--- src/rtl/spi_flash_arbiter.sv ---
// Two-master arbiter for the shared SPI config flash: per-transaction ownership,
// round-robin ties, CS-high guard time between owners and optional idle-owner revoke.
module spi_flash_arbiter #(
  parameter int unsigned GUARD_CYCLES   = 4,
  parameter int unsigned TIMEOUT_CYCLES = 0
) (
  input  logic       clk,
  input  logic       resetn,
  input  logic       m0_req,
  output logic       m0_gnt,
  input  logic       m0_csel,
  input  logic       m0_sclk,
  input  logic       m0_mosi,
  output logic       m0_miso,
  input  logic       m1_req,
  output logic       m1_gnt,
  input  logic       m1_csel,
  input  logic       m1_sclk,
  input  logic       m1_mosi,
  output logic       m1_miso,
  output logic       flash_csel,
  output logic       flash_sclk,
  output logic       flash_mosi,
  input  logic       flash_miso,
  output logic [1:0] owner,
  output logic       timeout_err
);

  localparam int unsigned GUARD_W = 8;
  localparam int unsigned TMO_W   = 24;
  localparam bit             TMO_EN  = (TIMEOUT_CYCLES != 0);
  localparam logic [TMO_W-1:0] TMO_MAX  = TMO_W'(TIMEOUT_CYCLES);
  localparam logic [TMO_W-1:0] TMO_LAST = TMO_W'(TIMEOUT_CYCLES - 1);

  typedef enum logic [1:0] {
    ST_IDLE  = 2'd0,
    ST_OWN0  = 2'd1,
    ST_OWN1  = 2'd2,
    ST_GUARD = 2'd3
  } state_e;

  state_e               state_q, state_d;
  logic                 last_q, last_d;
  logic [GUARD_W-1:0]   guard_cnt_q, guard_cnt_d;
  logic [TMO_W-1:0]     idle_cnt_q, idle_cnt_d;
  logic                 m0_gnt_q, m0_gnt_d;
  logic                 m1_gnt_q, m1_gnt_d;
  logic [1:0]           owner_q, owner_d;
  logic                 timeout_err_q, timeout_err_d;

  logic                 own_req;
  logic                 own_csel;
  logic                 tmo_hit;
  logic [TMO_W-1:0]     idle_inc;

  // Current owner's handshake signals, and the idle-timeout condition.
  always_comb begin
    own_req  = (state_q == ST_OWN1) ? m1_req  : m0_req;
    own_csel = (state_q == ST_OWN1) ? m1_csel : m0_csel;
    tmo_hit  = TMO_EN && own_req && own_csel && (idle_cnt_q >= TMO_LAST);
    idle_inc = (idle_cnt_q < TMO_MAX) ? idle_cnt_q + TMO_W'(1) : idle_cnt_q;
  end

  always_comb begin
    state_d       = state_q;
    last_d        = last_q;
    guard_cnt_d   = guard_cnt_q;
    idle_cnt_d    = '0;
    timeout_err_d = timeout_err_q;

    unique case (state_q)
      ST_IDLE: begin
        // last_q=1 means m1 was the previous owner, so m0 wins a tie.
        if (m0_req && (!m1_req || last_q)) begin
          state_d = ST_OWN0;
        end else if (m1_req) begin
          state_d = ST_OWN1;
        end
      end
      ST_OWN0, ST_OWN1: begin
        if ((!own_req && own_csel) || tmo_hit) begin
          state_d     = ST_GUARD;
          last_d      = (state_q == ST_OWN1);
          guard_cnt_d = GUARD_W'(GUARD_CYCLES);
          if (tmo_hit) begin
            timeout_err_d = 1'b1;
          end
        end else if (TMO_EN && own_csel) begin
          idle_cnt_d = idle_inc;
        end
      end
      ST_GUARD: begin
        if (guard_cnt_q <= GUARD_W'(1)) begin
          state_d     = ST_IDLE;
          guard_cnt_d = '0;
        end else begin
          guard_cnt_d = guard_cnt_q - GUARD_W'(1);
        end
      end
      default: state_d = ST_IDLE;
    endcase

    m0_gnt_d = (state_d == ST_OWN0);
    m1_gnt_d = (state_d == ST_OWN1);
    owner_d  = {m1_gnt_d, m0_gnt_d};
  end

  always_ff @(posedge clk) begin
    if (!resetn) begin
      state_q       <= ST_IDLE;
      last_q        <= 1'b1;
      guard_cnt_q   <= '0;
      idle_cnt_q    <= '0;
      m0_gnt_q      <= 1'b0;
      m1_gnt_q      <= 1'b0;
      owner_q       <= 2'b00;
      timeout_err_q <= 1'b0;
    end else begin
      state_q       <= state_d;
      last_q        <= last_d;
      guard_cnt_q   <= guard_cnt_d;
      idle_cnt_q    <= idle_cnt_d;
      m0_gnt_q      <= m0_gnt_d;
      m1_gnt_q      <= m1_gnt_d;
      owner_q       <= owner_d;
      timeout_err_q <= timeout_err_d;
    end
  end

  // Zero-latency pin mux; idle levels whenever nobody owns the flash.
  always_comb begin
    flash_csel = 1'b1;
    flash_sclk = 1'b0;
    flash_mosi = 1'b0;
    if (state_q == ST_OWN0) begin
      flash_csel = m0_csel;
      flash_sclk = m0_sclk;
      flash_mosi = m0_mosi;
    end else if (state_q == ST_OWN1) begin
      flash_csel = m1_csel;
      flash_sclk = m1_sclk;
      flash_mosi = m1_mosi;
    end
  end

  assign m0_miso     = m0_gnt_q & flash_miso;
  assign m1_miso     = m1_gnt_q & flash_miso;
  assign m0_gnt      = m0_gnt_q;
  assign m1_gnt      = m1_gnt_q;
  assign owner       = owner_q;
  assign timeout_err = timeout_err_q;

endmodule
--- config.mk ---
export PLATFORM = asap7
export DESIGN_NAME = spi_flash_arbiter
export DESIGN_NICKNAME = d
export VERILOG_FILES = /design/src/rtl/spi_flash_arbiter.sv
export SDC_FILE = /design/constraint.sdc
export NUM_CORES = 1
export LEC_CHECK = 0
export ABC_AREA = 1
export BUFFER_PORTS_ARGS = -buffer_cell BUFx2_ASAP7_75t_R
export CORE_AREA = 1 1 6.6 6.8
export CORNER = TC
export DETAILED_ROUTE_END_ITERATION = 10
export DIE_AREA = 0 0 7.6 7.8
export GPL_ROUTABILITY_DRIVEN = 0
export PLACE_DENSITY = 0.73
export SETUP_SLACK_MARGIN = 15.0
export SYNTH_ARGS = -nofsm -noshare
export SYNTH_HDL_FRONTEND = slang
export SYNTH_SLANG_ARGS = --single-unit
--- constraint.sdc ---
# times in ps, capacitances in fF
create_clock -name clk -period 289 [get_ports clk]
set_clock_uncertainty 5 [all_clocks]
set_input_delay 72.25 -clock clk [delete_from_list [all_inputs] [get_ports clk]]
set_output_delay 72.25 -clock clk [all_outputs]
set_load 2 [all_outputs]
Word level (Yosys, flattened, before mapping)
Cells that the tools add are included.
{"block": "word_totals", "register_bits": 15, "latchBits": 0, "ram_bits": 0, "mem_bits_ro": 0, "input_bits": 11, "output_inout_bits": 10, "word_cells": 42, "n_memories": 0}
{"block": "classes", "add_sub_neg": 1, "multipliers": 0, "div": 0, "magnitude_cmp": 1, "n_eq_ne": 6, "shifts": 0, "muxes": 16, "bitwise": 2, "reduce_logical": 10}
{"op": "$mux W8", "count": 2}
{"op": "$pmux W8 S2", "count": 1}
{"op": "$le A8 B1 Y1 const B", "count": 1}
{"op": "$mux W1", "count": 8}
{"op": "$mux W2", "count": 4}
{"op": "$sub A8 B1 Y8 const B", "count": 1}
{"op": "$eq A2 B2 Y1 const B", "count": 3}
{"op": "$pmux W2 S3", "count": 1}
{"op": "$eq A2 B1 Y1 const B", "count": 2}
{"op": "$reduce_and A2 Y1", "count": 2}
{"op": "$and A1 B1 Y1", "count": 2}
{"op": "$logic_and A1 B1 Y1", "count": 2}
{"op": "$logic_not A1 Y1", "count": 2}
{"op": "$logic_not A2 Y1", "count": 1}
{"op": "$ne A2 B2 Y1 const B", "count": 1}
{"op": "$reduce_bool A2 Y1", "count": 1}
{"op": "$reduce_or A2 Y1", "count": 1}
{"op": "$logic_or A1 B1 Y1", "count": 1}

Longest topological paths before layout
Gate-level depths: netlist of run 1.
{"block": "depth", "word_depth": 7, "mapped_depth": 8}

Least setup slack after synthesis of run 1
OpenSTA, ideal clock, no wires.
{"block": "synth_timing", "kind": "flip-flop to output port", "startpoint": "reg state_q[0]", "endpoint": "out flash_mosi", "t_arrival_ps": 142.3, "setup_slack_ps": 69.4, "stages_incl_launch_ff": 5, "path_buffers": 1, "cell_sequence": "DFFHQNx1 -> BUFx12f -> INVx8 -> NOR2x2 -> AO22x1"}
{"block": "synth_via", "elab_chain_len": 3, "elab_cells_between_ends": 4, "cone_classes": "eq/ne: 2; mux: 2"}
{"item": "from (decl)", "line": "42", "source": "state_e state_q, state_d;"}
{"item": "from (signal assigned)", "line": "119", "source": "state_q <= state_d;"}
{"item": "$eq A2 B2 Y1", "line": "139", "source": "end else if (state_q == ST_OWN1) begin"}
{"item": "$mux W1", "line": "139"}
{"item": "$mux W1 *", "line": "135", "source": "if (state_q == ST_OWN0) begin"}
{"item": "to (decl)", "line": "23", "source": "output logic flash_mosi,"}
Every way passes the cells marked *; elsewhere a longest branch is shown, timed or not.

Worst setup path in the final report of run 1
{"block": "layout_timing", "startpoint": "reg state_q[1]", "endpoint": "out flash_sclk"}
{"block": "layout_via", "elab_chain_len": 3, "elab_cells_between_ends": 4, "cone_classes": "eq/ne: 2; mux: 2"}
{"item": "$eq A2 B2 Y1", "line": "139"}
{"item": "$mux W1", "line": "139"}
{"item": "$mux W1 *", "line": "135"}
{"item": "to (decl)", "line": "22", "source": "output logic flash_sclk,"}
Marked as above.

==> qor.yml, run 1 <==
outcome:
  status: "finished clean"
worst_hold_path:
  hold_end: "last_q$_SDFFE_PN1P_"
  hp-start: "resetn"
  hold_depth: 2
  hp-class: "in -> reg"
timing:
  period_minus_slack_ps: 274
  fin_crit_sh_pct: 94.7
  rsz0062_at_grt: "true"
  finalSetupViolCount: 0
  fin_tns_setup_ps: 0
  slew_headroom_pct: 76.4
  fmax_mhz: 3650
  tightest_slew_ps: 75.6
  hold_violations: 0
  whs_ps: 44.3
  maxSlewViolCount: 0
clocking:
  insertion_delay_ps: 42
  cts.hold.buffers_added: 0
  clockBufferDepth: 2
  htreeDepth: 1
  cts.reportedPaths.clkPinSlew_ps: 24
  cts_tree: "built"
  clock-sinks: 13
  root_buffer: "BUFx2"
  cts_buffers: 3
routing:
  wl_m3_um: 120
  drc: 0
  wl_m4_um: 17
  drtPass1Iterations: 2
  top_layer_used: "M5"
  via_count: 1029
  wl_per_cell_um: 1.21
  via_per_inst: 5.09
  drt_iter0_drc: 4
  wl_um: 244
  antenna_left: 0
  wl_m2_um: 98
grt:
  grtUsageTotal_pct: 5.37
  grt_pass1_vias: 991
  grt_max_degree: 9
  grt_pass1_wl_um: 417
  grt-ovfl-total: 0
setup_path:
  worstReg2RegEnd: "m1_gnt$_SDFF_PN0_"
  cp.arrival_ps: 196
  required_ps: 212
  endpoint_kind: "output port"
  path_class: "reg -> out"
  reg2reg_from: "state_q[1]$_SDFF_PN0_"
  worstPathMaxFanout: 4
  rrSetupSlack_ps: 49
  startpoint_type: "register"
  reg2reg_depth: 9
placement:
  io_buffers: 19
  post_dp_cell_area_sq_um: 17.0
  dp.cells: 186
  hpwl_um: 195
power:
  p_leak_nw: 16.6
  finalPower_mw: 0.162
  power_density_nw_per_um2: 8730
  ir_drop_mv: 3.87
synthesis:
  syn_area_per_cell_sq_um: 0.115
  yosys-top-cells-area: "DFFHQNx1 25%, AOI21x1 15%, NAND2x1 15%"
  synth_top_cell_by_area: "DFFHQNx1"
  synth_cell_types: 25
  yosysWarningCount: 1
  yosys_register_bits: 13
  synth.cell_area_sq_um: 15.1
  syn_nets: 142
  yosysSeqAreaShare_pct: 25.2
  synth.top_cell.area_share_pct: 25.2
  synthesis.instances: 131
job:
  drv_cap: 0
die:
  coreArea_sq_um: 31.5
  die_h_um: 7.80
  row_count: 21
  design.die.area_sq_um: 59.3
  chipWidth_um: 7.60
  initial_utilization_pct: 47.8
  ios: 21
final_layout:
  final_nets: 172
  n_antenna_cell: 0
  area_growth_pct: 23.2
  stdcell_count: 202
  final_cell_area_sq_um: 18.6
  drive_gt1_share_pct: 35.0
## cell type report
type | count | area [sq um]
clock buffer | 4 | 0.292
fill | 169 | 13.0
inverter | 26 | 1.28
multi-input combinational | 84 | 9.19
sequential | 13 | 3.81
tap | 42 | 1.22
tie | 1 | 0.0437
timing repair buffer | 32 | 2.73
## logic make-up after synthesis
family	count (synthesis)	synth area share (%)
flops	13	25.2
xor+xnor	3	3.19
other cells	1	0.290
compound gates	33	25.7
simple gates	48	31.9
buf+inv	33	13.7
## state kept, by name, indices dropped and copies added, names as in the netlist
register     cells
guard_cnt_q      8
last_q           1
m1_gnt           1
owner            1
state_q          2
## worst max-delay path, cell delays in order, from the launching register on
cell and delay [ps]:
DFFHQNx2 79, INVx4 15, NOR2x2 14, AO22x2 29, BUFx6f 18
## metal layers
layer	vias to the layer above	track usage [%]
M5	0	2.26
M7	-	0
M4	12	1.24
M1	454	-
M3	39	10.8
M2	524	11.9
M6	0	0
## per-stage QoR
step	util, %	setup WS, ps
global placement	53.8	32.5
floorplan	-	69.4
global route	58.9	9.92
finish	58.9	15.4
detailed placement	53.8	27.9
CTS	57.0	11.4
## synthesized netlist by cell type, drive strengths merged
| library cell | number |
|---|---|
| TIELO | 1 |
| INV | 26 |
| DFFHQN | 13 |
| NOR3 | 1 |
| XNOR2 | 1 |
| BUF | 7 |
| XOR2 | 2 |
| NAND3 | 1 |
| NOR2 | 14 |
| AO21 | 1 |
| NAND2 | 28 |
| OA21 | 1 |
| AND3 | 1 |
| AND2 | 3 |
| AOI22 | 1 |
| AOI21 | 19 |
| OAI21 | 9 |
| AO22 | 2 |
## worst max path at each step
stage,startpoint,slack (ps),to
floorplan,state_q[0]$_SDFF_PN0_,69,flash_mosi
global placement,state_q[1]$_SDFF_PN0_,33,flash_mosi
detailed placement,state_q[1]$_SDFF_PN0_,28,flash_sclk
CTS,state_q[1]$_SDFF_PN0_,11,flash_sclk
global route,state_q[1]$_SDFF_PN0_,10,flash_sclk
finish,state_q[1]$_SDFF_PN0_,15,flash_sclk
## what timing repair did
item                                    CTS  global route
resized for setup                         5             4
setup buffers                             7             5
endpoints found under the setup margin    3             2
pin swaps                                 2             2
## layout by cell type, fill, tap and decap left out
cell type | synthesis | final
AO22x2 | 0 | 2
AOI21x1 | 19 | 19
BUFx6f | 1 | 3
TIELOx1 | 1 | 1
INVx1 | 24 | 24
OA21x2 | 1 | 1
NOR3x1 | 1 | 1
DFFHQNx1 | 13 | 12
NOR2x1 | 9 | 9
AOI22x1 | 1 | 1
AND2x2 | 3 | 3
OAI21x1 | 9 | 9
XNOR2x2 | 1 | 1
AO21x1 | 1 | 1
NAND2x2 | 3 | 3
BUFx3 | 1 | 12
AND3x1 | 1 | 1
XOR2x2 | 2 | 2
DFFHQNx2 | 0 | 1
INVx4 | 1 | 1
BUFx2 | 4 | 21
INVx8 | 1 | 1
NAND2x1 | 25 | 25
NAND3x1 | 1 | 1
NOR2x2 | 5 | 5
## power breakdown
part	switching, mW	internal [mW]
sequential	0.00345	0.0582
combinational	0.0382	0.0308
clock	0.0173	0.0141
total	0.0590	0.103
No activity file was read; power rests on OpenSTA's default activity.
==> inputs of run 2 (changes only) <==
- REMOVE_ABC_BUFFERS: default -> 1
==> qor.yml, run 2 (synthesis gave the netlist of run 1 again) <==
routing:
  drtPass1Iterations: 2
  via_count: 1034
  drt_iter0_drc: 1
  wl_per_cell_um: 1.23
  drc: 0
  antenna_left: 0
  wl_um: 242
  via_per_inst: 5.25
timing:
  whs_ps: 44.4
  finalSetupViolCount: 0
  period_minus_slack_ps: 278
  slew_headroom_pct: 76.7
  fin_tns_setup_ps: 0
  fin_ws_ps: 10.9
  rsz0062_at_grt: "true"
  maxSlewViolCount: 0
  tightest_slew_ps: 74.6
  fin_crit_sh_pct: 96.2
  hold_violations: 0
  fmax_mhz: 3600
job:
  drv_cap: 0
worst_hold_path:
  hold_depth: 2
  hold_end: "last_q$_SDFFE_PN1P_"
  hp-start: "resetn"
  hp-class: "in -> reg"
final_layout:
  final_nets: 167
  layout_commonest_cell: "NAND2x1"
  n_antenna_cell: 0
  layout_common_cells: "25 x NAND2x1, 24 x INVx1, 20 x BUFx2"
  final_cell_area_sq_um: 18.0
  area_growth_pct: 19.7
  largest_reg_flops: 8
  largest-register: "guard_cnt_q"
  top_regs: "guard_cnt_q: 8 flops, state_q: 2 flops"
  drive_gt1_share_pct: 32.9
  fillers: 158
placement:
  post_dp_cell_area_sq_um: 17.0
  io_buffers: 19
  place_worst_setup_slack_ps: 26.3
  hpwl_um: 204
setup_path:
  startpoint_type: "register"
  worstReg2RegEnd: "guard_cnt_q[1]$_SDFFE_PN0P_"
  required_ps: 212
  crit_slowest_cell: "DFFHQNx2"
  cp.depth: 4
  endpoint_kind: "output port"
  reg2reg_depth: 6
  path_class: "reg -> out"
  cp_num_buf_inv: 2
  worstPathMaxFanout: 5
  cp.arrival_ps: 201
  rrSetupSlack_ps: 52
  crit_family: "flip-flops"
  slowest_delay_ps: 82
  crit_chain: "INVx8 > NOR2x2 > AO22x1 > BUFx3"
  reg2reg_from: "state_q[0]$_SDFF_PN0_"
clocking:
  cts_tree: "built"
  cts.reportedPaths.clkPinSlew_ps: 24
  cts_buffers: 3
  clockBufferDepth: 2
  root_buffer: "BUFx2"
  insertion_delay_ps: 41
  htreeDepth: 1
  clock-sinks: 13
die:
  die_h_um: 7.80
  row_count: 21
  coreArea_sq_um: 31.5
  initial_utilization_pct: 47.8
  design.die.area_sq_um: 59.3
  chipWidth_um: 7.60
  ios: 21
power:
  power_density_nw_per_um2: 8690
  p_leak_nw: 15.7
  ir_drop_mv: 3.78
grt:
  grt_pass1_wl_um: 414
  grt-ovfl-total: 0
  grtUsageTotal_pct: 5.29
  grt_pass1_vias: 1011
  grt_max_degree: 9
outcome:
  status: "finished clean"
-- run 2: cell types whose count changed in the layout (fill, tap and decap cells not counted) --
cell | previous run | this run
AO22x2 | 2 | 1
BUFx2 | 21 | 20
DFFHQNx1 | 12 | 11
BUFx3 | 12 | 10
AO22x1 | 0 | 1
DFFHQNx2 | 1 | 2
BUFx6f | 3 | 1
-- run 2: worst max-delay path by stage --
stage                                startpoint         end
final                     state_q[0]$_SDFF_PN0_  flash_sclk
after global routing      state_q[1]$_SDFF_PN0_  flash_sclk
after CTS                 state_q[0]$_SDFF_PN0_  flash_mosi
after detailed placement  state_q[1]$_SDFF_PN0_  flash_mosi
after global placement    state_q[1]$_SDFF_PN0_  flash_sclk
after floorplan           state_q[0]$_SDFF_PN0_  flash_mosi
-- run 2: per-layer routing --
layer	vias to the layer above	track usage (%)	wire length, um	share of wire [%]
M7	-	0	0	0
M6	0	0	0	0
M5	0	1.97	7	2.9
M4	13	1.59	17	7.0
M3	43	11.5	124	51
M2	534	10.6	92	38
M1	444	-	-	-
-- run 2: final cells by class --
cell class	count	area, sq um	share of cell area [%]
Tap cell	42	1.22	6.80
Timing Repair Buffer	27	2.19	12.1
Clock buffer	4	0.292	1.62
Tie cell	1	0.0437	0.243
Inverter	26	1.28	7.12
Multi-Input combinational cell	84	9.17	50.9
Sequential cell	13	3.82	21.2
-- run 2: through the flow --
stage	util (%)	power (mW)	cells
after global routing	57.1	0.162	197
after detailed placement	53.8	0.121	186
after global placement	53.8	0.120	186
after floorplan	-	0.109	124
final	57.1	0.157	197
after CTS	57.1	0.157	197
-- run 2: timing repair --
action                                  4_1_cts  5_1_grt
setup buffers                                 7        0
hold buffers                                  0        0
endpoints found under the setup margin        3        3
pin swaps                                     3        3
gates resized for setup                       4        2
-- run 2: where the power goes --
group / internal [mW] / total, mW / leakage [nW] / switching (mW)
registers: 0.0583 / 0.0628 / 2.98 / 0.00449
logic: 0.0266 / 0.0626 / 12.5 / 0.0360
clock network: 0.0141 / 0.0312 / 0.273 / 0.0171
total: 0.0990 / 0.157 / 15.7 / 0.0576
==> inputs of run 3 (changes only) <==
- CORE_AREA: 1 1 6.6 6.8 -> 1 1 6.9 7.1
- DIE_AREA: 0 0 7.6 7.8 -> 0 0 7.9 8.1
- GPL_ROUTABILITY_DRIVEN: 0 -> default
- PLACE_DENSITY: 0.73 -> 0.67
==> qor.yml, run 3 (synthesis gave the netlist of run 1 again) <==
power:
  p_leak_nw: 16.1
  finalPower_mw: 0.159
  switching_share_pct: 36.8
  switchingPower_mw: 0.0583
  power_density_nw_per_um2: 8650
  ir_drop_mv: 4.11
  comb_power_share_pct: 40.7
  p_int_mw: 0.100
  seqPwrFrac_pct: 39.6
  clkPwrFrac_pct: 19.8
routing:
  wl_um: 255
  drtPass1Iterations: 1
  via_count: 1050
  antenna_left: 0
  drc: 0
  via_per_inst: 5.20
  drt_iter0_drc: 0
  wl_per_cell_um: 1.26
setup_path:
  worstPathMaxFanout: 5
  startpoint: "state_q[1]$_SDFF_PN0_"
  path_class: "reg -> out"
  endpoint_kind: "output port"
  required_ps: 212
  cp.arrival_ps: 197
  reg2reg_from: "state_q[1]$_SDFF_PN0_"
  startpoint_type: "register"
final_layout:
  register_area_sq_um: 3.82
  n_antenna_cell: 0
  area_growth_pct: 21.7
  drive_gt1_share_pct: 33.5
  multiInputGateArea_sq_um: 9.16
  fillers: 208
  largest-register: "guard_cnt_q"
  largest_reg_flops: 8
  top_regs: "guard_cnt_q: 8 flops, state_q: 2 flops"
  final_nets: 170
  layout_commonest_cell: "NAND2x1"
  layout_common_cells: "25 x NAND2x1, 24 x INVx1, 20 x BUFx2"
timing:
  tightest_slew_ps: 76.2
  slew_headroom_pct: 76.2
  period_minus_slack_ps: 274
  rsz0062_at_grt: "true"
  hold_violations: 0
  fmax_mhz: 3650
  finalSetupViolCount: 0
  fin_crit_sh_pct: 94.9
  fin_tns_setup_ps: 0
  maxSlewViolCount: 0
  whs_ps: 44.8
die:
  die_h_um: 8.10
  initial_utilization_pct: 43.5
  row_count: 22
  ios: 21
  coreArea_sq_um: 34.6
  design.die.area_sq_um: 64.0
  chipWidth_um: 7.90
grt:
  grt_max_degree: 9
  grt_pass1_vias: 1069
  grtUsageTotal_pct: 5.44
  grt_pass1_wl_um: 444
  grt-ovfl-total: 0
clocking:
  cts_tree: "built"
  clock-sinks: 13
  clockBufferDepth: 2
  cts.reportedPaths.clkPinSlew_ps: 25
  root_buffer: "BUFx2"
  cts_buffers: 3
  insertion_delay_ps: 42
  htreeDepth: 1
placement:
  io_buffers: 19
  hpwl_um: 205
  place_congestion: 0.507
worst_hold_path:
  hp-class: "in -> reg"
  hp-start: "resetn"
outcome:
  status: "finished clean"
job:
  drv_cap: 0
run 3: cell count changes in the layout (fill, tap and decap cells not counted):
cell    change
BUFx3       +3
AO22x2      -1
AO22x1      +1
run 3: power by group through the flow:
stage	clock network (mW)	logic, mW	registers (mW)
global route	0.0335	0.0678	0.0630
detailed placement	0	0.0563	0.0657
finish	0.0314	0.0645	0.0627
CTS	0.0318	0.0635	0.0626
global placement	0	0.0557	0.0655
floorplan	0	0.0422	0.0664
run 3: layout make-up:
type	instances	area share, %
clock buffer	4	1.59
inverter	26	7.00
multi-input combinational	84	50.0
sequential	13	20.8
tap	44	7.00
tie	1	0.239
timing repair buffer	30	13.4
run 3: path summary, 6_finish.rpt:
path | endpoint | slack (ps) | depth (start not counted)
worst max-delay path | flash_sclk | 15 | 4
worst min-delay path | last_q$_SDFFE_PN1P_ | 45 | 2
worst max register to register | m1_gnt$_SDFF_PN0_ | 39 | 10
worst min register to register | guard_cnt_q[7]$_SDFFE_PN0P_ | 65 | 3
run 3: metrics by stage:
stage | area, sq um | worst slack, ps | instances | utilization (%)
after floorplan | 14.3 | 37.8 | 124 | -
after global placement | 17.1 | 35.2 | 189 | 49.4
after detailed placement | 17.1 | 33.3 | 189 | 49.4
after CTS | 18.2 | 13.7 | 201 | 52.4
after global routing | 18.3 | 8.07 | 202 | 52.9
final | 18.3 | 14.8 | 202 | 52.9
run 3: what timing repair did:
| item | 4_1_cts | 5_1_grt |
|---|---|---|
| resized for setup | 4 | 2 |
| hold buffers | 0 | 0 |
| setup endpoints to repair | 3 | 3 |
| pin swaps | 3 | 0 |
| setup buffers | 8 | 1 |
run 3: critical path, cell delays in order (launching register included):
cell	delay, ps
DFFHQNx2	72
INVx4	14
NOR2x2	17
AO22x1	31
BUFx3	20
run 3: metal layers:
layer	wire length (um)	vias to the layer above	track usage, %
M6	0	0	0
M7	0	-	0
M3	132	36	11.7
M1	-	450	-
M5	6	0	1.85
M2	94	556	11.0
M4	21	8	1.82
